The PDK used here is ASAP7 with modified .lib files: the timing, capacitance and power values were changed, while the .lef, .gds and wire RC files are unchanged. All results below are for the modified .lib, and differ from what the original PDK gives.

## src/rtl/ui_pkg.sv

```systemverilog
// Shared UI-timing definitions: the click FSM state type and time-to-cycle conversion.
package ui_pkg;

  typedef enum logic [0:0] {
    IDLE,
    WAIT
  } click_state_t;

  // Number of clock cycles in a window of `us` microseconds at `freq_mhz` MHz.
  function automatic int unsigned cycles_from_us(input int unsigned freq_mhz,
                                                 input int unsigned us);
    return freq_mhz * us;
  endfunction

endpackage

```

## src/rtl/click_classifier.sv

```systemverilog
// Groups debounced press strobes that arrive close together into single/double/.. click events.
// Emits one registered strobe with the press count per finished sequence.
module click_classifier
  import ui_pkg::*;
#(
  parameter int unsigned CLK_FREQ_MHZ    = 50,
  parameter int unsigned CLICK_WINDOW_US = 300000,
  parameter int unsigned MAX_CLICKS      = 3,
  localparam int unsigned CNT_W          = $clog2(MAX_CLICKS + 1)
) (
  input  logic             clk_i,
  input  logic             rstn_i,
  input  logic             key_pressed_stb_i,
  output logic             click_stb_o,
  output logic [CNT_W-1:0] click_cnt_o,
  output logic             busy_o
);

  localparam int unsigned WINDOW_CYCLES = cycles_from_us(CLK_FREQ_MHZ, CLICK_WINDOW_US);
  localparam int unsigned TIMER_W       = (WINDOW_CYCLES > 1) ? $clog2(WINDOW_CYCLES) : 1;

  // The strobe is registered on the edge where the timer would reach WINDOW_CYCLES-1,
  // so the decision is taken while it still holds WINDOW_CYCLES-2.
  localparam logic [TIMER_W-1:0] TimerExpire = TIMER_W'(WINDOW_CYCLES - 2);
  localparam logic [TIMER_W-1:0] TimerMax    = TIMER_W'(WINDOW_CYCLES - 1);
  localparam logic [CNT_W-1:0]   CntLast     = CNT_W'(MAX_CLICKS - 1);
  localparam logic [CNT_W-1:0]   CntMax      = CNT_W'(MAX_CLICKS);
  localparam logic [CNT_W-1:0]   CntOne      = CNT_W'(1);
  localparam logic [TIMER_W-1:0] TimerOne    = TIMER_W'(1);

  if (WINDOW_CYCLES < 2) begin : gen_window_chk
    $error("click_classifier: WINDOW_CYCLES must be >= 2");
  end
  if (MAX_CLICKS < 2) begin : gen_max_chk
    $error("click_classifier: MAX_CLICKS must be >= 2");
  end

  click_state_t       state_q;
  logic [CNT_W-1:0]   count_q;
  logic [TIMER_W-1:0] timer_q;
  logic               click_stb_q;
  logic [CNT_W-1:0]   click_cnt_q;
  logic               busy_q;

  always_ff @(posedge clk_i or negedge rstn_i) begin
    if (!rstn_i) begin
      state_q     <= IDLE;
      count_q     <= '0;
      timer_q     <= '0;
      click_stb_q <= 1'b0;
      click_cnt_q <= '0;
      busy_q      <= 1'b0;
    end else begin
      click_stb_q <= 1'b0;
      unique case (state_q)
        IDLE: begin
          if (key_pressed_stb_i) begin
            state_q <= WAIT;
            count_q <= CntOne;
            timer_q <= '0;
            busy_q  <= 1'b1;
          end
        end
        WAIT: begin
          // A press always beats a coincident timeout.
          if (key_pressed_stb_i) begin
            timer_q <= '0;
            if (count_q == CntLast) begin
              click_stb_q <= 1'b1;
              click_cnt_q <= CntMax;
              state_q     <= IDLE;
              count_q     <= '0;
              busy_q      <= 1'b0;
            end else begin
              count_q <= count_q + CntOne;
            end
          end else if (timer_q == TimerExpire) begin
            click_stb_q <= 1'b1;
            click_cnt_q <= count_q;
            state_q     <= IDLE;
            count_q     <= '0;
            timer_q     <= '0;
            busy_q      <= 1'b0;
          end else if (timer_q != TimerMax) begin
            timer_q <= timer_q + TimerOne;
          end
        end
        default: begin
          state_q <= IDLE;
        end
      endcase
    end
  end

  assign click_stb_o = click_stb_q;
  assign click_cnt_o = click_cnt_q;
  assign busy_o      = busy_q;

endmodule
```

## config.mk

```make
export PLATFORM = asap7
export DESIGN_NAME = click_classifier
export DESIGN_NICKNAME = d
export VERILOG_FILES = /design/src/rtl/ui_pkg.sv /design/src/rtl/click_classifier.sv
export SDC_FILE = /design/constraint.sdc
export NUM_CORES = 1
export LEC_CHECK = 0
export BUFFER_PORTS_ARGS = -buffer_cell BUFx2_ASAP7_75t_R
export CORE_MARGIN = 1
export CORE_UTILIZATION = 66
export CORNER = TC
export CTS_CLUSTER_SIZE = 24
export DETAILED_ROUTE_END_ITERATION = 8
export GPL_TIMING_DRIVEN = 0
export PLACE_DENSITY_LB_ADDON = 0.15
export SYNTH_ARGS = -nofsm -noshare
export SYNTH_HDL_FRONTEND = slang
export SYNTH_SLANG_ARGS = --single-unit
export TC_NLDM_LIB_FILES = /design/modified/asap7sc7p5t_AO_RVT_TT_nldm_211120.lib /design/modified/asap7sc7p5t_INVBUF_RVT_TT_nldm_220122.lib /design/modified/asap7sc7p5t_OA_RVT_TT_nldm_211120.lib /design/modified/asap7sc7p5t_SIMPLE_RVT_TT_nldm_211120.lib /design/modified/asap7sc7p5t_SEQ_RVT_TT_nldm_220123.lib
```

## constraint.sdc

```tcl
# times in ps, capacitances in fF
create_clock -name clk_i -period 770 [get_ports clk_i]
set_input_delay 0 -clock clk_i [delete_from_list [all_inputs] [get_ports clk_i]]
set_output_delay 0 -clock clk_i [all_outputs]
set_load 3 [all_outputs]
```

## asap7_excerpts/config.mk

```make
# Some lines of asap7/config.mk
# The design's config.mk overrides what is set with ?=.
export DONT_USE_CELLS          = *x1p*_ASAP7* *xp*_ASAP7*
export DONT_USE_CELLS          += SDF* ICG*
export PLACE_DENSITY ?= 0.60
export MIN_ROUTING_LAYER       ?= M2
export MIN_CLK_ROUTING_LAYER   ?= M4
export MAX_ROUTING_LAYER       ?= M7
```

## asap7_excerpts/tech.lef

```lef
# Some lines of asap7/lef/asap7_tech_1x_201209.lef
LAYER M1
  TYPE ROUTING ;
  DIRECTION VERTICAL ;
  PITCH 0.036 ;
  WIDTH 0.018 ;
END M1
LAYER M2
  TYPE ROUTING ;
  DIRECTION HORIZONTAL ;
  WIDTH 0.018 ;
  PITCH 0.045 0.036 ;
END M2
LAYER M3
  TYPE ROUTING ;
  DIRECTION VERTICAL ;
  PITCH 0.036 ;
  WIDTH 0.018 ;
END M3
LAYER M4
  TYPE ROUTING ;
  DIRECTION HORIZONTAL ;
  PITCH 0.048 ;
  WIDTH 0.024 ;
END M4
LAYER M5
  TYPE ROUTING ;
  DIRECTION VERTICAL ;
  PITCH 0.048 ;
  WIDTH 0.024 ;
END M5
LAYER M6
  TYPE ROUTING ;
  DIRECTION HORIZONTAL ;
  PITCH 0.064 ;
  WIDTH 0.032 ;
END M6
LAYER M7
  TYPE ROUTING ;
  DIRECTION VERTICAL ;
  PITCH 0.064 ;
  WIDTH 0.032 ;
  TYPE ROUTING ;
  DIRECTION VERTICAL ;
END M7
# Some lines of asap7/lef/asap7sc7p5t_28_R_1x_220121a.lef
SITE asap7sc7p5t
  CLASS CORE ;
  SIZE 0.054 BY 0.270 ;
END asap7sc7p5t
```

## asap7_excerpts/setRC.tcl

```tcl
# Some lines of asap7/setRC.tcl
# kohm/um and fF/um, for estimates until the routed wires are extracted.
set_layer_rc -layer M2 -resistance 4.62311E-02 -capacitance 1.84542E-01
set_layer_rc -layer M3 -resistance 3.63251E-02 -capacitance 1.53955E-01
set_layer_rc -layer M4 -resistance 2.03083E-02 -capacitance 1.89434E-01
set_layer_rc -layer M5 -resistance 1.93005E-02 -capacitance 1.71593E-01
set_layer_rc -layer M6 -resistance 1.18619E-02 -capacitance 1.76146E-01
set_layer_rc -layer M7 -resistance 1.25311E-02 -capacitance 1.47030E-01
set_wire_rc -signal -resistance 3.23151E-02 -capacitance 1.73323E-01
set_wire_rc -clock -resistance 5.13971E-02 -capacitance 1.44549E-01
```

## asap7_excerpts/modified/cells.lib

```liberty
/* Modified .lib (not the original ASAP7 values) */
/* An excerpt, not the whole library; the values are the modified ones that the flow read. It holds,
   for a selection of cell families, the type with the most instances after synthesis of run 1. It
   also covers part of the worst setup path after layout of run 1. Delay tables are given for some
   arcs of that path, cut to the rows and columns near its slews and loads. Of an arc's conditions,
   only those that set its delay on the path are kept. The other tables are samples, cut to their
   first index points. All files have the units and conditions of the first. Everything else is left
   out. */
/* /design/modified/asap7sc7p5t_AO_RVT_TT_nldm_211120.lib (modified) */
library (asap7sc7p5t_AO_RVT_TT_nldm_211120) {
  delay_model : table_lookup;
  capacitive_load_unit (1,ff);
  leakage_power_unit : "1pW";
  time_unit : "1ps";
  voltage_unit : "1V";
  input_threshold_pct_fall : 50;
  input_threshold_pct_rise : 50;
  nom_voltage : 0.7;
  output_threshold_pct_fall : 50;
  output_threshold_pct_rise : 50;
  slew_lower_threshold_pct_fall : 10;
  slew_lower_threshold_pct_rise : 10;
  slew_upper_threshold_pct_fall : 90;
  slew_upper_threshold_pct_rise : 90;
  lu_table_template (delay_template_7x7_x1) {
    variable_1 : input_net_transition;
    variable_2 : total_output_net_capacitance;
  }
  cell (AO21x1_ASAP7_75t_R) {
    area : 0.08748;
    leakage_power () {
      value : 75.2265;
    }
    pin (Y) {
      direction : output;
      function : "(A1 * A2) + (B)";
      max_capacitance : 46.08;
    }
    pin (A1) {
      direction : input;
      capacitance : 0.67835;
      rise_capacitance : 0.67835;
      fall_capacitance : 0.667924;
    }
    pin (A2) {
      direction : input;
      capacitance : 0.695424;
      rise_capacitance : 0.695424;
      fall_capacitance : 0.694924;
    }
    pin (B) {
      direction : input;
      capacitance : 0.696299;
      rise_capacitance : 0.688702;
      fall_capacitance : 0.696299;
    }
  }
  cell (AOI22x1_ASAP7_75t_R) {
    area : 0.1458;
    pin (Y) {
      direction : output;
      function : "(!A1 * !B1) + (!A1 * !B2) + (!A2 * !B1) + (!A2 * !B2)";
      max_capacitance : 46.08;
      timing () {
        related_pin : "A2";
        timing_sense : negative_unate;
        timing_type : combinational;
        when : "(A1 * !B1 * B2)";
        cell_rise (delay_template_7x7_x1) {
          index_1 ("20, 40");
          index_2 ("0.72, 1.44, 2.88");
          values ( \
            "10.2092, 12.095, 15.783", \
            "13.166, 15.6838, 19.9943" \
          );
        }
      }
    }
    pin (A1) {
      direction : input;
      capacitance : 1.30693;
      rise_capacitance : 1.30693;
      fall_capacitance : 1.2855;
    }
    pin (A2) {
      direction : input;
      capacitance : 1.47067;
      rise_capacitance : 1.4706;
      fall_capacitance : 1.47067;
    }
    pin (B1) {
      direction : input;
      capacitance : 1.1925;
      rise_capacitance : 1.1925;
      fall_capacitance : 1.19134;
    }
    pin (B2) {
      direction : input;
      capacitance : 1.36805;
      rise_capacitance : 1.35095;
      fall_capacitance : 1.36805;
    }
  }
}
/* /design/modified/asap7sc7p5t_INVBUF_RVT_TT_nldm_220122.lib (modified) */
library (asap7sc7p5t_INVBUF_RVT_TT_nldm_211120) {
  lu_table_template (delay_template_7x7_x1) {
    variable_1 : input_net_transition;
    variable_2 : total_output_net_capacitance;
  }
  cell (BUFx2_ASAP7_75t_R) {
    area : 0.0729;
    pin (Y) {
      direction : output;
      function : "A";
      max_capacitance : 92.16;
      timing () {
        related_pin : "A";
        timing_sense : positive_unate;
        timing_type : combinational;
        cell_rise (delay_template_7x7_x1) {
          index_1 ("20, 40");
          index_2 ("11.52, 23.04");
          values ( \
            "49.9263, 76.4636", \
            "56.4652, 82.9344" \
          );
        }
      }
    }
    pin (A) {
      direction : input;
      capacitance : 0.55565;
      rise_capacitance : 0.55565;
      fall_capacitance : 0.555599;
    }
  }
  cell (BUFx6f_ASAP7_75t_R) {
    area : 0.1458;
    leakage_power () {
      value : 417.457;
    }
    pin (Y) {
      direction : output;
      function : "A";
      max_capacitance : 184.32;
    }
    pin (A) {
      direction : input;
      capacitance : 1.25098;
      rise_capacitance : 1.24976;
      fall_capacitance : 1.25098;
    }
  }
  cell (INVx1_ASAP7_75t_R) {
    area : 0.04374;
    leakage_power () {
      value : 49.624;
    }
    pin (Y) {
      direction : output;
      function : "!A";
      max_capacitance : 46.08;
      timing () {
        related_pin : "A";
        timing_sense : negative_unate;
        timing_type : combinational;
        cell_rise (delay_template_7x7_x1) {
          index_1 ("5, 10, 20");
          index_2 ("0.72, 1.44, 2.88");
          values ( \
            "6.42365, 9.15236, 14.4852", \
            "8.0904, 10.8028, 16.101", \
            "10.7817, 14.1998, 19.6831" \
          );
        }
      }
    }
    pin (A) {
      direction : input;
      capacitance : 0.762511;
      rise_capacitance : 0.762511;
      fall_capacitance : 0.762166;
    }
  }
}
/* /design/modified/asap7sc7p5t_OA_RVT_TT_nldm_211120.lib (modified) */
library (asap7sc7p5t_OA_RVT_TT_nldm_211120) {
  lu_table_template (delay_template_7x7_x1) {
    variable_1 : input_net_transition;
    variable_2 : total_output_net_capacitance;
  }
  power_lut_template (power_template_7x7_x1) {
    variable_1 : input_transition_time;
    variable_2 : total_output_net_capacitance;
  }
  cell (OA31x2_ASAP7_75t_R) {
    area : 0.2187;
    pin (Y) {
      direction : output;
      function : "(A1 * B1) + (A2 * B1) + (A3 * B1)";
      max_capacitance : 92.16;
      timing () {
        related_pin : "A3";
        timing_sense : positive_unate;
        timing_type : combinational;
        cell_rise (delay_template_7x7_x1) {
          index_1 ("10, 20, 40, 80");
          index_2 ("2.88, 5.76, 11.52, 23.04");
          values ( \
            "34.8901, 42.4939, 56.2756, 82.7547", \
            "38.2703, 45.875, 59.6375, 86.1242", \
            "44.9445, 52.5574, 66.3028, 92.8211", \
            "54.5959, 62.3623, 76.4985, 103.057" \
          );
        }
      }
    }
    pin (A1) {
      direction : input;
      capacitance : 1.21682;
      rise_capacitance : 1.19448;
      fall_capacitance : 1.21682;
    }
    pin (A2) {
      direction : input;
      capacitance : 1.22312;
      rise_capacitance : 1.20301;
      fall_capacitance : 1.22312;
    }
    pin (A3) {
      direction : input;
      capacitance : 1.46782;
      rise_capacitance : 1.46782;
      fall_capacitance : 1.46579;
    }
    pin (B1) {
      direction : input;
      capacitance : 0.692484;
      rise_capacitance : 0.692484;
      fall_capacitance : 0.681788;
    }
  }
  cell (OAI21x1_ASAP7_75t_R) {
    area : 0.11664;
    leakage_power () {
      value : 103.663;
    }
    pin (Y) {
      direction : output;
      function : "(!A1 * !A2) + (!B)";
      max_capacitance : 46.08;
      timing () {
        related_pin : "B";
        timing_sense : negative_unate;
        timing_type : combinational;
        when : "(!A1 * A2)";
        cell_fall (delay_template_7x7_x1) {
          index_1 ("40, 80, 160");
          index_2 ("1.44, 2.88");
          values ( \
            "22.36, 28.8219", \
            "29.1412, 37.9298", \
            "37.9204, 49.5785" \
          );
        }
      }
      internal_power () {
        related_pin : "B";
        when : "(!A1 * A2)";
        rise_power (power_template_7x7_x1) {
          index_1 ("5, 10");
          index_2 ("0.72, 1.44, 2.88");
          values ( \
            "0.42842, 0.433022, 0.440415", \
            "0.415941, 0.424275, 0.427304" \
          );
        }
      }
    }
    pin (A1) {
      direction : input;
      capacitance : 1.53511;
      rise_capacitance : 1.53511;
      fall_capacitance : 1.51393;
    }
    pin (A2) {
      direction : input;
      capacitance : 1.31445;
      rise_capacitance : 1.31445;
      fall_capacitance : 1.31434;
    }
    pin (B) {
      direction : input;
      capacitance : 1.72595;
      rise_capacitance : 1.723;
      fall_capacitance : 1.72595;
    }
  }
}
/* /design/modified/asap7sc7p5t_SIMPLE_RVT_TT_nldm_211120.lib (modified) */
library (asap7sc7p5t_SIMPLE_RVT_TT_nldm_211120) {
  lu_table_template (delay_template_7x7_x1) {
    variable_1 : input_net_transition;
    variable_2 : total_output_net_capacitance;
  }
  power_lut_template (power_template_7x7_x1) {
    variable_1 : input_transition_time;
    variable_2 : total_output_net_capacitance;
  }
  cell (AND2x2_ASAP7_75t_R) {
    area : 0.08748;
    leakage_power () {
      value : 149.786;
    }
    pin (Y) {
      direction : output;
      function : "(A * B)";
      max_capacitance : 92.16;
    }
    pin (A) {
      direction : input;
      capacitance : 0.720156;
      rise_capacitance : 0.720156;
      fall_capacitance : 0.700453;
    }
    pin (B) {
      direction : input;
      capacitance : 0.78422;
      rise_capacitance : 0.783777;
      fall_capacitance : 0.78422;
    }
  }
  cell (AND4x1_ASAP7_75t_R) {
    area : 0.10206;
    pin (Y) {
      direction : output;
      function : "(A * B * C * D)";
      max_capacitance : 46.08;
      timing () {
        related_pin : "D";
        timing_sense : positive_unate;
        timing_type : combinational;
        cell_fall (delay_template_7x7_x1) {
          index_1 ("40, 80");
          index_2 ("2.88, 5.76, 11.52, 23.04");
          values ( \
            "29.2204, 37.1315, 52.734, 83.7736", \
            "36.0605, 44.0657, 59.7186, 90.7655" \
          );
        }
      }
    }
    pin (A) {
      direction : input;
      capacitance : 0.885984;
      rise_capacitance : 0.88426;
      fall_capacitance : 0.885984;
    }
    pin (B) {
      direction : input;
      capacitance : 0.823256;
      rise_capacitance : 0.823256;
      fall_capacitance : 0.806342;
    }
    pin (C) {
      direction : input;
      capacitance : 0.818463;
      rise_capacitance : 0.818463;
      fall_capacitance : 0.798774;
    }
    pin (D) {
      direction : input;
      capacitance : 0.845991;
      rise_capacitance : 0.845991;
      fall_capacitance : 0.826655;
    }
  }
  cell (NAND2x1_ASAP7_75t_R) {
    area : 0.08748;
    leakage_power () {
      value : 69.339;
    }
    pin (Y) {
      direction : output;
      function : "(!A) + (!B)";
      max_capacitance : 46.08;
    }
    pin (A) {
      direction : input;
      capacitance : 1.15851;
      rise_capacitance : 1.15851;
      fall_capacitance : 1.11615;
    }
    pin (B) {
      direction : input;
      capacitance : 1.15869;
      rise_capacitance : 1.15695;
      fall_capacitance : 1.15869;
    }
  }
  cell (NAND3x1_ASAP7_75t_R) {
    area : 0.16038;
    pin (Y) {
      direction : output;
      function : "(!A) + (!B) + (!C)";
      max_capacitance : 46.08;
      timing () {
        related_pin : "C";
        timing_sense : negative_unate;
        timing_type : combinational;
        cell_rise (delay_template_7x7_x1) {
          index_1 ("40, 80");
          index_2 ("1.44, 2.88, 5.76");
          values ( \
            "27.6995, 33.2609, 44.0395", \
            "38.2094, 45.6082, 58.0054" \
          );
        }
      }
    }
    pin (A) {
      direction : input;
      capacitance : 1.51349;
      rise_capacitance : 1.51221;
      fall_capacitance : 1.51349;
    }
    pin (B) {
      direction : input;
      capacitance : 1.47459;
      rise_capacitance : 1.47459;
      fall_capacitance : 1.41239;
    }
    pin (C) {
      direction : input;
      capacitance : 1.41336;
      rise_capacitance : 1.41336;
      fall_capacitance : 1.34529;
    }
  }
  cell (NOR2x1_ASAP7_75t_R) {
    area : 0.08748;
    leakage_power () {
      value : 81.2422;
    }
    pin (Y) {
      direction : output;
      function : "(!A * !B)";
      max_capacitance : 46.08;
      timing () {
        related_pin : "A";
        timing_sense : negative_unate;
        timing_type : combinational;
        cell_rise (delay_template_7x7_x1) {
          index_1 ("5, 10");
          index_2 ("0.72, 1.44, 2.88");
          values ( \
            "8.35653, 10.8827, 15.8593", \
            "9.71036, 12.2565, 17.2589" \
          );
        }
      }
    }
    pin (A) {
      direction : input;
      capacitance : 0.991346;
      rise_capacitance : 0.954106;
      fall_capacitance : 0.991346;
    }
    pin (B) {
      direction : input;
      capacitance : 1.00701;
      rise_capacitance : 1.00701;
      fall_capacitance : 1.00456;
    }
  }
  cell (OR3x1_ASAP7_75t_R) {
    area : 0.08748;
    leakage_power () {
      value : 65.1991;
    }
    pin (Y) {
      direction : output;
      function : "(A) + (B) + (C)";
      max_capacitance : 46.08;
      timing () {
        related_pin : "A";
        timing_sense : positive_unate;
        timing_type : combinational;
        cell_rise (delay_template_7x7_x1) {
          index_1 ("5, 10");
          index_2 ("0.72, 1.44");
          values ( \
            "10.2446, 12.601", \
            "11.5349, 13.8869" \
          );
        }
      }
      internal_power () {
        related_pin : "C";
        rise_power (power_template_7x7_x1) {
          index_1 ("5, 10");
          index_2 ("0.72, 1.44, 2.88");
          values ( \
            "0.104326, 0.108691, 0.112457", \
            "0.10048, 0.104764, 0.109213" \
          );
        }
      }
    }
    pin (A) {
      direction : input;
      capacitance : 0.692066;
      rise_capacitance : 0.692066;
      fall_capacitance : 0.689612;
    }
    pin (B) {
      direction : input;
      capacitance : 0.647083;
      rise_capacitance : 0.633839;
      fall_capacitance : 0.647083;
    }
    pin (C) {
      direction : input;
      capacitance : 0.647417;
      rise_capacitance : 0.632938;
      fall_capacitance : 0.647417;
    }
  }
  cell (TIEHIx1_ASAP7_75t_R) {
    area : 0.04374;
    leakage_power () {
      value : 0.5261;
    }
    pin (H) {
      direction : output;
      function : "1";
    }
  }
  cell (XOR2x2_ASAP7_75t_R) {
    area : 0.16038;
    leakage_power () {
      value : 157.935;
    }
    pin (Y) {
      direction : output;
      function : "(A * !B) + (!A * B)";
      max_capacitance : 92.16;
      timing () {
        related_pin : "A";
        timing_sense : positive_unate;
        timing_type : combinational;
        when : "!B";
        cell_rise (delay_template_7x7_x1) {
          index_1 ("5, 10");
          index_2 ("1.44, 2.88, 5.76");
          values ( \
            "19.0378, 22.2665, 27.8", \
            "20.0348, 23.2613, 28.7947" \
          );
        }
      }
    }
    pin (A) {
      direction : input;
      capacitance : 1.27076;
      rise_capacitance : 1.15802;
      fall_capacitance : 1.27076;
    }
    pin (B) {
      direction : input;
      capacitance : 1.3414;
      rise_capacitance : 1.3414;
      fall_capacitance : 1.33079;
    }
  }
}
/* /design/modified/asap7sc7p5t_SEQ_RVT_TT_nldm_220123.lib (modified) */
library (asap7sc7p5t_SEQ_RVT_TT_nldm_220123) {
  lu_table_template (delay_template_7x7) {
    variable_1 : input_net_transition;
    variable_2 : total_output_net_capacitance;
  }
  power_lut_template (passive_power_template_7x1) {
    variable_1 : input_transition_time;
  }
  cell (DFFASRHQNx1_ASAP7_75t_R) {
    area : 0.37908;
    leakage_power () {
      value : 279.898;
    }
    pin (QN) {
      direction : output;
      function : "IQN";
      max_capacitance : 46.08;
      timing () {
        related_pin : "CLK";
        timing_sense : non_unate;
        timing_type : rising_edge;
        cell_fall (delay_template_7x7) {
          index_1 ("40, 80, 160");
          index_2 ("5.76, 11.52, 23.04");
          values ( \
            "100.55, 124.351, 166.969", \
            "109.597, 133.401, 176.031", \
            "121.928, 145.713, 188.35" \
          );
        }
      }
    }
    pin (CLK) {
      direction : input;
      capacitance : 0.685091;
      rise_capacitance : 0.685091;
      fall_capacitance : 0.682422;
      internal_power () {
        when : "(!D * !RESETN * !SETN * !QN)";
        rise_power (passive_power_template_7x1) {
          index_1 ("5, 10, 20");
          values ( \
            "0.272354, 0.26939, 0.264413" \
          );
        }
      }
    }
    pin (D) {
      direction : input;
      capacitance : 0.831285;
      rise_capacitance : 0.831285;
      fall_capacitance : 0.826957;
    }
    pin (RESETN) {
      direction : input;
      capacitance : 1.09489;
      rise_capacitance : 1.09489;
      fall_capacitance : 1.09124;
    }
    pin (SETN) {
      direction : input;
      capacitance : 1.59759;
      rise_capacitance : 1.59432;
      fall_capacitance : 1.59759;
    }
    ff (IQN,IQNN) {
      clear : "!SETN";
      clocked_on : "CLK";
      next_state : "!D";
      preset : "!RESETN";
    }
  }
}
```

Results with the modified .lib:
Cells and area after synthesis of run 1, for the excerpt's cell types
instances and area
  library cell                   number  area of all instances (um2)
  DFFASRHQNx1                    31      11.751
  INVx1                          20      0.875
  OR3x1                          16      1.400
  AO21x1                         13      1.137
  OAI21x1                        12      1.400
  NOR2x1                         11      0.962
  AND2x2                         9       0.787
  NAND2x1                        8       0.700
  BUFx6f                         7       1.021
  OA31x2                         4       0.875
  NAND3x1                        4       0.642
  AND4x1                         4       0.408
  BUFx2                          3       0.219
  XOR2x2                         1       0.160
  AOI22x1                        1       0.146
  TIEHIx1                        1       0.044
  types not in the excerpt (17)  64      7.246
  all cells                      209     29.772

Cell delays on the worst setup path of the routed design of run 1
Loads are pin plus wire capacitance. Wire resistance can move a delay away from a plain table lookup.

start of the path
  path type = flip-flop to flip-flop
  launch clock arrival = 64.1 ps

arc by arc
  library cell  timing arc  edges         wire delay to the input (ps)  input transition (ps)  output load (fF)  cell delay (ps)
  DFFASRHQNx1   CLK to QN   rise to fall  0.0                           45.4                   5.79              101.4
  AND4x1        D to Y      fall to fall  1.2                           64.2                   6.82              43.7
  NAND3x1       C to Y      fall to rise  0.6                           43.6                   1.53              29.0
  OA31x2        A3 to Y     rise to rise  0.1                           29.4                   6.07              49.5
  BUFx2         A to Y      rise to rise  0.3                           39.3                   12.18             56.5
  OAI21x1       B to Y      rise to fall  2.4                           70.4                   1.52              27.9
  AOI22x1       A2 to Y     fall to rise  0.1                           31.1                   0.96              12.6

at the end point
  arrival = 389.5 ps
  data required time = 814.9 ps
  slack = 425.4 ps

Results with the modified .lib:
==> out/results.txt, run 1 <==
aggregate global routing overflow: 0
cell taking the most area after synthesis: DFFASRHQNx1
r2r startpoint: timer_q[6]$_DFFE_PN0P_
# nets final: 259
# DRC: 0
sequential fraction of the synthesis area: 39.5%
CTS tree: built
detailed-route via count: 2,108
Warnings, synthesis: 1
peak supply drop: 0.00114 V
H-tree levels: 2
Crit-path slowest cell: DFFASRHQNx1
RSZ-0062 raised after global routing: false
Via density: 6.91
hold crit path type: in2reg
std cell rows: 24
Max Cap Viol: 0
wire length on M4: 44 µm
post-synthesis cell type count: 33
CTS Buffer Depth: 2
Avg WL per Cell: 1.63 µm
Adder-Cell Fraction of Synth Area: 0%
CP max stage delay: 101 ps
type of origin of the critical path: flop
worst path cell trace: AND4x1 > NAND3x1 > OA31x2 > BUFx2 > OAI21x1 > AOI22x1
DRT iter0 DRCs: 57
clock sinks: 31
Compound-Gate Fraction of Synth Area: 21.0%
Critical Path AT: 390 ps
GRT Total Usage: 8.61%
total setup buffers inserted after CTS: 0
most used routing layer: M2
Yosys top cell area share: 39.5%
Clock Latency Late Sink: 65 ps
Mapped Area: 29.8 µm²
commonest non-fill, non-tap cells in the layout: DFFASRHQNx1, TIEHIx1, INVx1
core area: 43.0 µm²
Worst-Margin Slew: 215 ps
largest net degree at the start of global routing: 32
TritonRoute pass-1 iters: 3
Util after Layout: 78.7%
final setup TNS: 0 ps
Simple-Gate Fraction of Synth Area: 29.5%
Num CTS Buffers: 5
Slew headroom: 32.8%
crit share post-route: 44.7%
Mapped Cells: 209
fraction of synthesized cell area in xor and xnor cells: 0.539%
# IOs: 7
M2 Resource Use GR: 21.1%
Detail Placement HPWL: 363 µm
die area: 76.0 µm²
leakage power: 21.8 nW
Max FO, Critical Path: 10
Mean Syn Cell Area: 0.142 µm²
share of layout cells above drive strength 1: 26.5%
CTS root buf: BUFx2
Starting Density: 69.2%
FF+latch count, synth: 31
top post-synthesis cells by area: DFFASRHQNx1, OAI21x1, OR3x1, AO21x1, BUFx6f
ANT cells: 0
M3 Routed Length: 252 µm
hold-fix buffers at CTS: 5
crit path from: timer_q[6]$_DFFE_PN0P_
Tmin final: 345 ps
Cell Pwr Density: 4280 nW/µm²
status: complete, no violations
Fin. Hold Viols: 0
endpoints failing setup: 0
CP Capture Type: flop
Routed WL: 498 µm
vias in the first global route: 1,906
clock-pin slew on the worst setup and hold paths: 45 ps
clk_skew: 7.05 ps
gpl congestion: 0.510
M3 Usage GRT: 17.1%
global routing M4 resource utilization: 1.55%
DRT M2 WL: 193 µm
crit path kind: reg2reg
Fmax: 2900 MHz
area grow syn2layout: 13.8%
Die Ht: 8.72 µm
number of gates resized after cts: 0
min-delay src: key_pressed_stb_i
Req. time, crit path: 815 ps
remaining antenna violation count: 0
Tot Pwr: 0.145 mW
Max Slew Vio Count: 0
chip width: 8.72 µm
first-pass GRT wire length: 858 µm
Port Buffers: 5
largest family of logic cells by synthesized area: simple AND/OR/NAND/NOR gates
final cells by class:
class,instances,area (µm²)
multi-input combinational,141,15.2
sequential,31,11.8
fill,210,9.16
buffer,16,1.91
tap,48,1.40
tie,31,1.36
inverter,20,0.875
timing repair buffer,10,0.729
clock buffer,7,0.598
clock inverter,1,0.0729
cell families after synthesis:
| logic type | after synthesis |
|---|---|
| XOR/XNOR | 1 |
| other | 1 |
| AO/OA/AOI/OAI | 50 |
| buffers and inverters | 36 |
| AND/OR/NAND/NOR | 90 |
| flip-flops | 31 |
critical path, delay by kind of cell (launching register included):
kind	cells	cell delay (ps)
buffers and inverters	1	57
flip-flops	1	101
AND/OR/NAND/NOR	2	73
AO/OA/AOI/OAI	3	90
state kept, by name, indices dropped and copies added (netlist names):
| register | count |
|---|---|
| state_q | 1 |
| click_cnt_o | 2 |
| count_q | 2 |
| busy_o | 1 |
| timer_q | 24 |
| click_stb_o | 1 |
synthesized netlist by cell type:
cell         instances
AO22x1               1
NOR2x1              11
AO211x2              1
OR4x1                9
OR3x1               16
AOI21x1              8
AOI22x1              1
DFFASRHQNx1         31
TIEHIx1              1
AO21x1              13
OAI21x1             12
AND5x1               4
AO31x2               2
BUFx4f               5
OR5x1                5
OR5x2                1
OA211x2              4
OR4x2                2
BUFx2                3
AND4x1               4
OA21x2               3
NAND3x1              4
OA31x2               4
NOR3x1               1
OR2x2                7
AND3x1               9
AND2x2               9
XOR2x2               1
BUFx6f               7
INVx1               20
NAND2x1              8
AO221x1              1
BUFx3                1
power by group:
part,switching (mW),total (mW),internal [mW]
registers,0.00554,0.0459,0.0403
logic,0.0354,0.0613,0.0260
clock network,0.0207,0.0377,0.0170
total,0.0616,0.145,0.0833
final timing paths:
path	endpoint	slack (ps)	depth (start not counted)
worst max-delay path	timer_q[17]$_DFFE_PN0P_	425	6
worst min-delay path	click_cnt_o[0]$_DFFE_PN0P_	7	5
max in group asynchronous	timer_q[12]$_DFFE_PN0P_	716	3
worst max register to register	timer_q[17]$_DFFE_PN0P_	425	6
worst min register to register	timer_q[7]$_DFFE_PN0P_	69	1
min in group asynchronous	busy_o$_DFFE_PN0P_	9	3
through the flow:
stage | hold WS, ps | cells | setup WS [ps] | area, µm²
finish | 6.99 | 305 | 425 | 33.9
floorplan | -23.3 | 239 | 453 | 31.1
global route | 4.76 | 305 | 416 | 33.9
global placement | 24.9 | 292 | 434 | 32.8
CTS | 4.78 | 305 | 428 | 33.9
detailed placement | 24.7 | 292 | 435 | 32.8
metal layers:
metal	share of wire, %	vias to the layer above
M1	-	807
M2	39	1161
M3	51	126
M4	8.8	14
M5	1.6	0
M6	0	0
M7	0	-
Power figures use the tool's default switching activity.
==> run 2: changes to the inputs <==
CORE_UTILIZATION = 62   (was 66)
clock period = 349 ps   (was 770 ps; I/O delays follow)
Results with the modified .lib:
==> run 2 against run 1 <==
Clock skew shrank 0.48 ps. Count of clock-buffer cells in the layout shrank 1. Non-clock buffer count grew 4. Fmax grew 0.66%. Worst setup slack lost 420 ps. Critical path depth grew 1. Sequential power grew 120%. Via count grew 1.8%. Sequential share of layout area shrank 0.34 points. Worst hold slack lost 1.5 ps. Cell count grew 2.0%. Critical endpoint is now timer_q[15]$_DFFE_PN0P_.
==> out/results.txt, run 2 (synthesis results as in run 1) <==
ANT cells: 0
# IOs: 7
number of gates resized after cts: 0
Most flops, register: timer_q
Slew headroom: 32.8%
hold crit path type: in2reg
CTS root buf: BUFx2
CTS tree: built
share of layout cells above drive strength 1: 27.6%
reg2reg path depth: 7
Util after Layout: 73.9%
area grow syn2layout: 14.9%
Via density: 6.90
type of origin of the critical path: flop
Num CTS Buffers: 5
remaining antenna violation count: 0
Worst-Margin Slew: 215 ps
endpoints failing setup: 0
die area: 79.7 µm²
clk_skew: 6.56 ps
RSZ-0062 raised after global routing: false
power share of the clock group: 24.1%
GRT Total Usage: 8.46%
Port Buffers: 5
chip width: 8.93 µm
Max Slew Vio Count: 0
crit path kind: reg2reg
wire length on M4: 36 µm
leakage power: 22.6 nW
core area: 46.3 µm²
detailed-route via count: 2,146
Max FO, Critical Path: 10
Clock Latency Late Sink: 65 ps
commonest non-fill, non-tap cells in the layout: DFFASRHQNx1, TIEHIx1, INVx1
Starting Density: 64.3%
aggregate global routing overflow: 0
Int Power: 0.176 mW
Critical Path AT: 403 ps
Combinational Power Share: 43.6%
DRT iter0 DRCs: 57
CTS Buffer Depth: 2
fill cell count: 249
Max Cap Viol: 0
M3 Routed Length: 258 µm
largest net degree at the start of global routing: 32
switching share of total power: 43.7%
CP Capture Type: flop
# nets final: 263
status: complete, no violations
peak supply drop: 0.00260 V
first-pass GRT wire length: 844 µm
DRT M2 WL: 204 µm
Fin. Hold Viols: 0
Tmin final: 342 ps
crit share post-route: 98.1%
Fmax: 2920 MHz
Routed WL: 511 µm
clock sinks: 31
Req. time, crit path: 410 ps
register share of total power: 32.3%
vias in the first global route: 1,867
Detail Placement HPWL: 362 µm
switching power: 0.136 mW
clock-pin slew on the worst setup and hold paths: 44 ps
gpl congestion: 0.515
H-tree levels: 2
TritonRoute pass-1 iters: 2
Cell Pwr Density: 9110 nW/µm²
final setup TNS: 0 ps
Largest register FFs: 24
worst hold path cell count: 5
Die Ht: 8.93 µm
Avg WL per Cell: 1.64 µm
# DRC: 0
std cell rows: 25
## run 2: cell count changes in the layout (fill, tap and decap cells not counted), sizes merged
cell,delta
BUF,+3
INV,+1
## run 2: layout make-up
| cell class | instances | area, µm² | area share, % |
|---|---|---|---|
| clock inverters | 2 | 0.117 | 0.341 |
| tie cells | 31 | 1.36 | 3.96 |
| inverters | 20 | 0.875 | 2.56 |
| multi-input cells | 141 | 15.2 | 44.4 |
| repair buffers | 14 | 1.08 | 3.15 |
| flip-flops and latches | 31 | 11.8 | 34.3 |
| plain buffers | 16 | 1.91 | 5.58 |
| well taps | 50 | 1.46 | 4.26 |
| clock buffers | 6 | 0.481 | 1.41 |
## run 2: metal layers
| layer | track usage (%) | part of all wire, % |
|---|---|---|
| M7 | 0 | 0 |
| M3 | 16.7 | 50 |
| M5 | 2.31 | 2.2 |
| M4 | 2.26 | 7.0 |
| M2 | 20.1 | 40 |
| M6 | 0 | 0 |
## run 2: critical path, cell delays in order (launching register included)
cell and delay (ps):
DFFASRHQNx1 75, BUFx6f 31, OR3x1 26, OR5x2 50, OR4x2 43, OA21x2 34, BUFx6f 27, OA211x2 48
## run 2: worst paths after layout
check,from,end,slack (ps)
max reg2reg,timer_q[5]$_DFFE_PN0P_,timer_q[15]$_DFFE_PN0P_,7
min reg2reg,timer_q[7]$_DFFE_PN0P_,timer_q[7]$_DFFE_PN0P_,69
max in group asynchronous,rstn_i,timer_q[19]$_DFFE_PN0P_,296
min,key_pressed_stb_i,click_cnt_o[0]$_DFFE_PN0P_,6
min in group asynchronous,rstn_i,state_q$_DFF_PN0_,10
max,timer_q[5]$_DFFE_PN0P_,timer_q[15]$_DFFE_PN0P_,7
## run 2: power groups by stage
stage          Sequential [mW]  Combinational [mW]  Clock (mW)
5_1_grt                  0.101               0.141      0.0793
2_1_floorplan            0.103               0.114           0
3_5_place_dp             0.104               0.131           0
6_report                 0.101               0.136      0.0752
3_3_place_gp             0.103               0.130           0
4_1_cts                  0.101               0.135      0.0756
## run 2: through the flow
stage / setup slack [ps] / power [mW] / instances / hold WS [ps] / cell area [µm²]
3_5_place_dp: 11.9 / 0.235 / 294 / 24.8 / 32.9
5_1_grt: 2.41 / 0.322 / 311 / 3.97 / 34.2
4_1_cts: 5.24 / 0.311 / 307 / 4.11 / 33.9
3_3_place_gp: 12.3 / 0.233 / 294 / 25.2 / 32.9
6_report: 6.68 / 0.312 / 311 / 5.51 / 34.2
2_1_floorplan: 32.2 / 0.216 / 239 / -23.3 / 31.1
## run 2: what timing repair did
action                                  CTS  global route
endpoints found under the hold margin    40             0
hold buffers                              5             0
setup buffers                             0             4
endpoints found under the setup margin    0             3
==> run 3: changes to the inputs <==
CELL_PAD_IN_SITES_DETAIL_PLACEMENT = 0   (was default)
CELL_PAD_IN_SITES_GLOBAL_PLACEMENT = 1   (was default)
CORE_UTILIZATION = 51   (was 62)
Results with the modified .lib:
==> run 3 against run 2 <==
Clock power down 8.5%. Cell area down 0.51%. Flip-flop and latch count unchanged. Total power down 2.3%. Sequential share of layout area up 0.18 points. Sequential power about the same. Core utilization down 15 points. Die area up 17%.
==> out/results.txt, run 3 (synthesis results as in run 1) <==
DRT iter0 DRCs: 35
Slew headroom: 30.7%
CP max stage delay: 75 ps
Avg WL per Cell: 1.64 µm
detailed-route via count: 2,109
first-pass GRT wire length: 837 µm
Die Ht: 9.64 µm
aggregate global routing overflow: 0
CTS tree: built
Starting Density: 51.7%
crit path kind: reg2reg
# DRC: 0
Req. time, crit path: 409 ps
CP top delay family: simple AND/OR/NAND/NOR gates
min-delay src: key_pressed_stb_i
crit share post-route: 98.4%
die area: 92.9 µm²
Max FO, Critical Path: 10
Hold EP: click_cnt_o[0]$_DFFE_PN0P_
status: complete, no violations
r2r startpoint: timer_q[4]$_DFFE_PN0P_
Post-Place Worst Slack: 8.46 ps
remaining antenna violation count: 0
area grow syn2layout: 14.4%
Num CTS Buffers: 5
Crit-path slowest cell: DFFASRHQNx1
Reg-to-Reg End: timer_q[15]$_DFFE_PN0P_
# nets final: 260
worst path cell trace: BUFx6f > OR3x1 > OR5x2 > OR4x2 > OA21x2 > BUFx6f > OA211x2
R2R Setup Slk: 6 ps
Clock Latency Late Sink: 65 ps
Tot Pwr: 0.305 mW
Detail Placement HPWL: 361 µm
clk_skew: 7.12 ps
hold crit path type: in2reg
share of layout cells above drive strength 1: 26.5%
type of origin of the critical path: flop
endpoints failing setup: 0
chip width: 9.64 µm
GRT Total Usage: 7.31%
Routed WL: 512 µm
clock-pin slew on the worst setup and hold paths: 45 ps
core area: 57.6 µm²
ANT cells: 0
RSZ-0062 raised after global routing: false
leakage power: 21.9 nW
# IOs: 7
CTS Buffer Depth: 2
CTS root buf: BUFx2
commonest non-fill, non-tap cells in the layout: DFFASRHQNx1, TIEHIx1, INVx1
vias in the first global route: 1,789
final worst setup slack: 5.76 ps
Most flops, register: timer_q
peak supply drop: 0.00215 V
H-tree levels: 2
TritonRoute pass-1 iters: 4
worst hold path cell count: 5
Most common cell on crit path: BUFx6f
Critical Path AT: 403 ps
Port Buffers: 5
reg2reg path depth: 7
Via density: 6.74
final setup TNS: 0 ps
Max Cap Viol: 0
Largest register FFs: 24
Tmin final: 343 ps
Worst-Margin Slew: 222 ps
gpl congestion: 0.535
CP Buf/Inv Count: 2
Util after Layout: 59.1%
std cell rows: 28
CP Capture Type: flop
Fin. Hold Viols: 0
largest net degree at the start of global routing: 32
Max Slew Vio Count: 0
hold_ws: 6.02 ps
clock sinks: 31
Fmax: 2910 MHz
Cell Pwr Density: 8950 nW/µm²
-- run 3: cell types whose count changed in the layout (fill, tap and decap cells not counted) --
cell | before | now
BUFx3 | 5 | 3
BUFx2 | 18 | 17
INVx2 | 2 | 1
BUFx5 | 1 | 0
INVx3 | 0 | 1
-- run 3: report_power, final --
part / internal (mW) / switching (mW) / total [mW]
clock network: 0.0219 / 0.0469 / 0.0688
logic: 0.0572 / 0.0780 / 0.135
registers: 0.0889 / 0.0118 / 0.101
total: 0.168 / 0.137 / 0.305
-- run 3: worst max path at each step --
stage                                   end              startpoint  cells after the start  slack (ps)
floorplan           timer_q[22]$_DFFE_PN0P_  timer_q[2]$_DFFE_PN0P_                      8          32
global placement    timer_q[17]$_DFFE_PN0P_  timer_q[6]$_DFFE_PN0P_                      6           9
detailed placement  timer_q[17]$_DFFE_PN0P_  timer_q[6]$_DFFE_PN0P_                      6           8
CTS                 timer_q[17]$_DFFE_PN0P_  timer_q[6]$_DFFE_PN0P_                      6           2
global route        timer_q[15]$_DFFE_PN0P_  timer_q[4]$_DFFE_PN0P_                      7           2
finish              timer_q[15]$_DFFE_PN0P_  timer_q[4]$_DFFE_PN0P_                      7           6
-- run 3: area by class of cell --
class / instances / area [µm²]
Clock buffer: 5 / 0.365
Tap cell: 56 / 1.63
Inverter: 20 / 0.875
Sequential cell: 31 / 11.8
Buffer: 15 / 1.84
Fill cell: 326 / 23.5
Tie cell: 31 / 1.36
Clock inverter: 2 / 0.131
Timing Repair Buffer: 12 / 0.904
Multi-Input combinational cell: 141 / 15.2
-- run 3: through the flow --
step	cells	area, µm²
2_1_floorplan	239	31.1
3_3_place_gp	300	33.1
3_5_place_dp	300	33.1
4_1_cts	312	33.9
5_1_grt	313	34.0
6_report	313	34.0
-- run 3: tightest hold or removal path: cells and delay by family --
kind	cells	cell delay, ps
simple gates	2	28
buf+inv	3	66
-- run 3: what timing repair did --
action	CTS	global route
endpoints found under the setup margin	0	2
resized for setup	0	0
setup buffers	0	2
hold buffers	5	0
hold endpoints to repair	40	0
-- run 3: per-layer routing --
metal,wire length [µm],GRT usage (%)
M2,216,18.2
M3,246,13.6
M4,37,2.04
M5,11,2.03
M6,0,0
M7,0,0
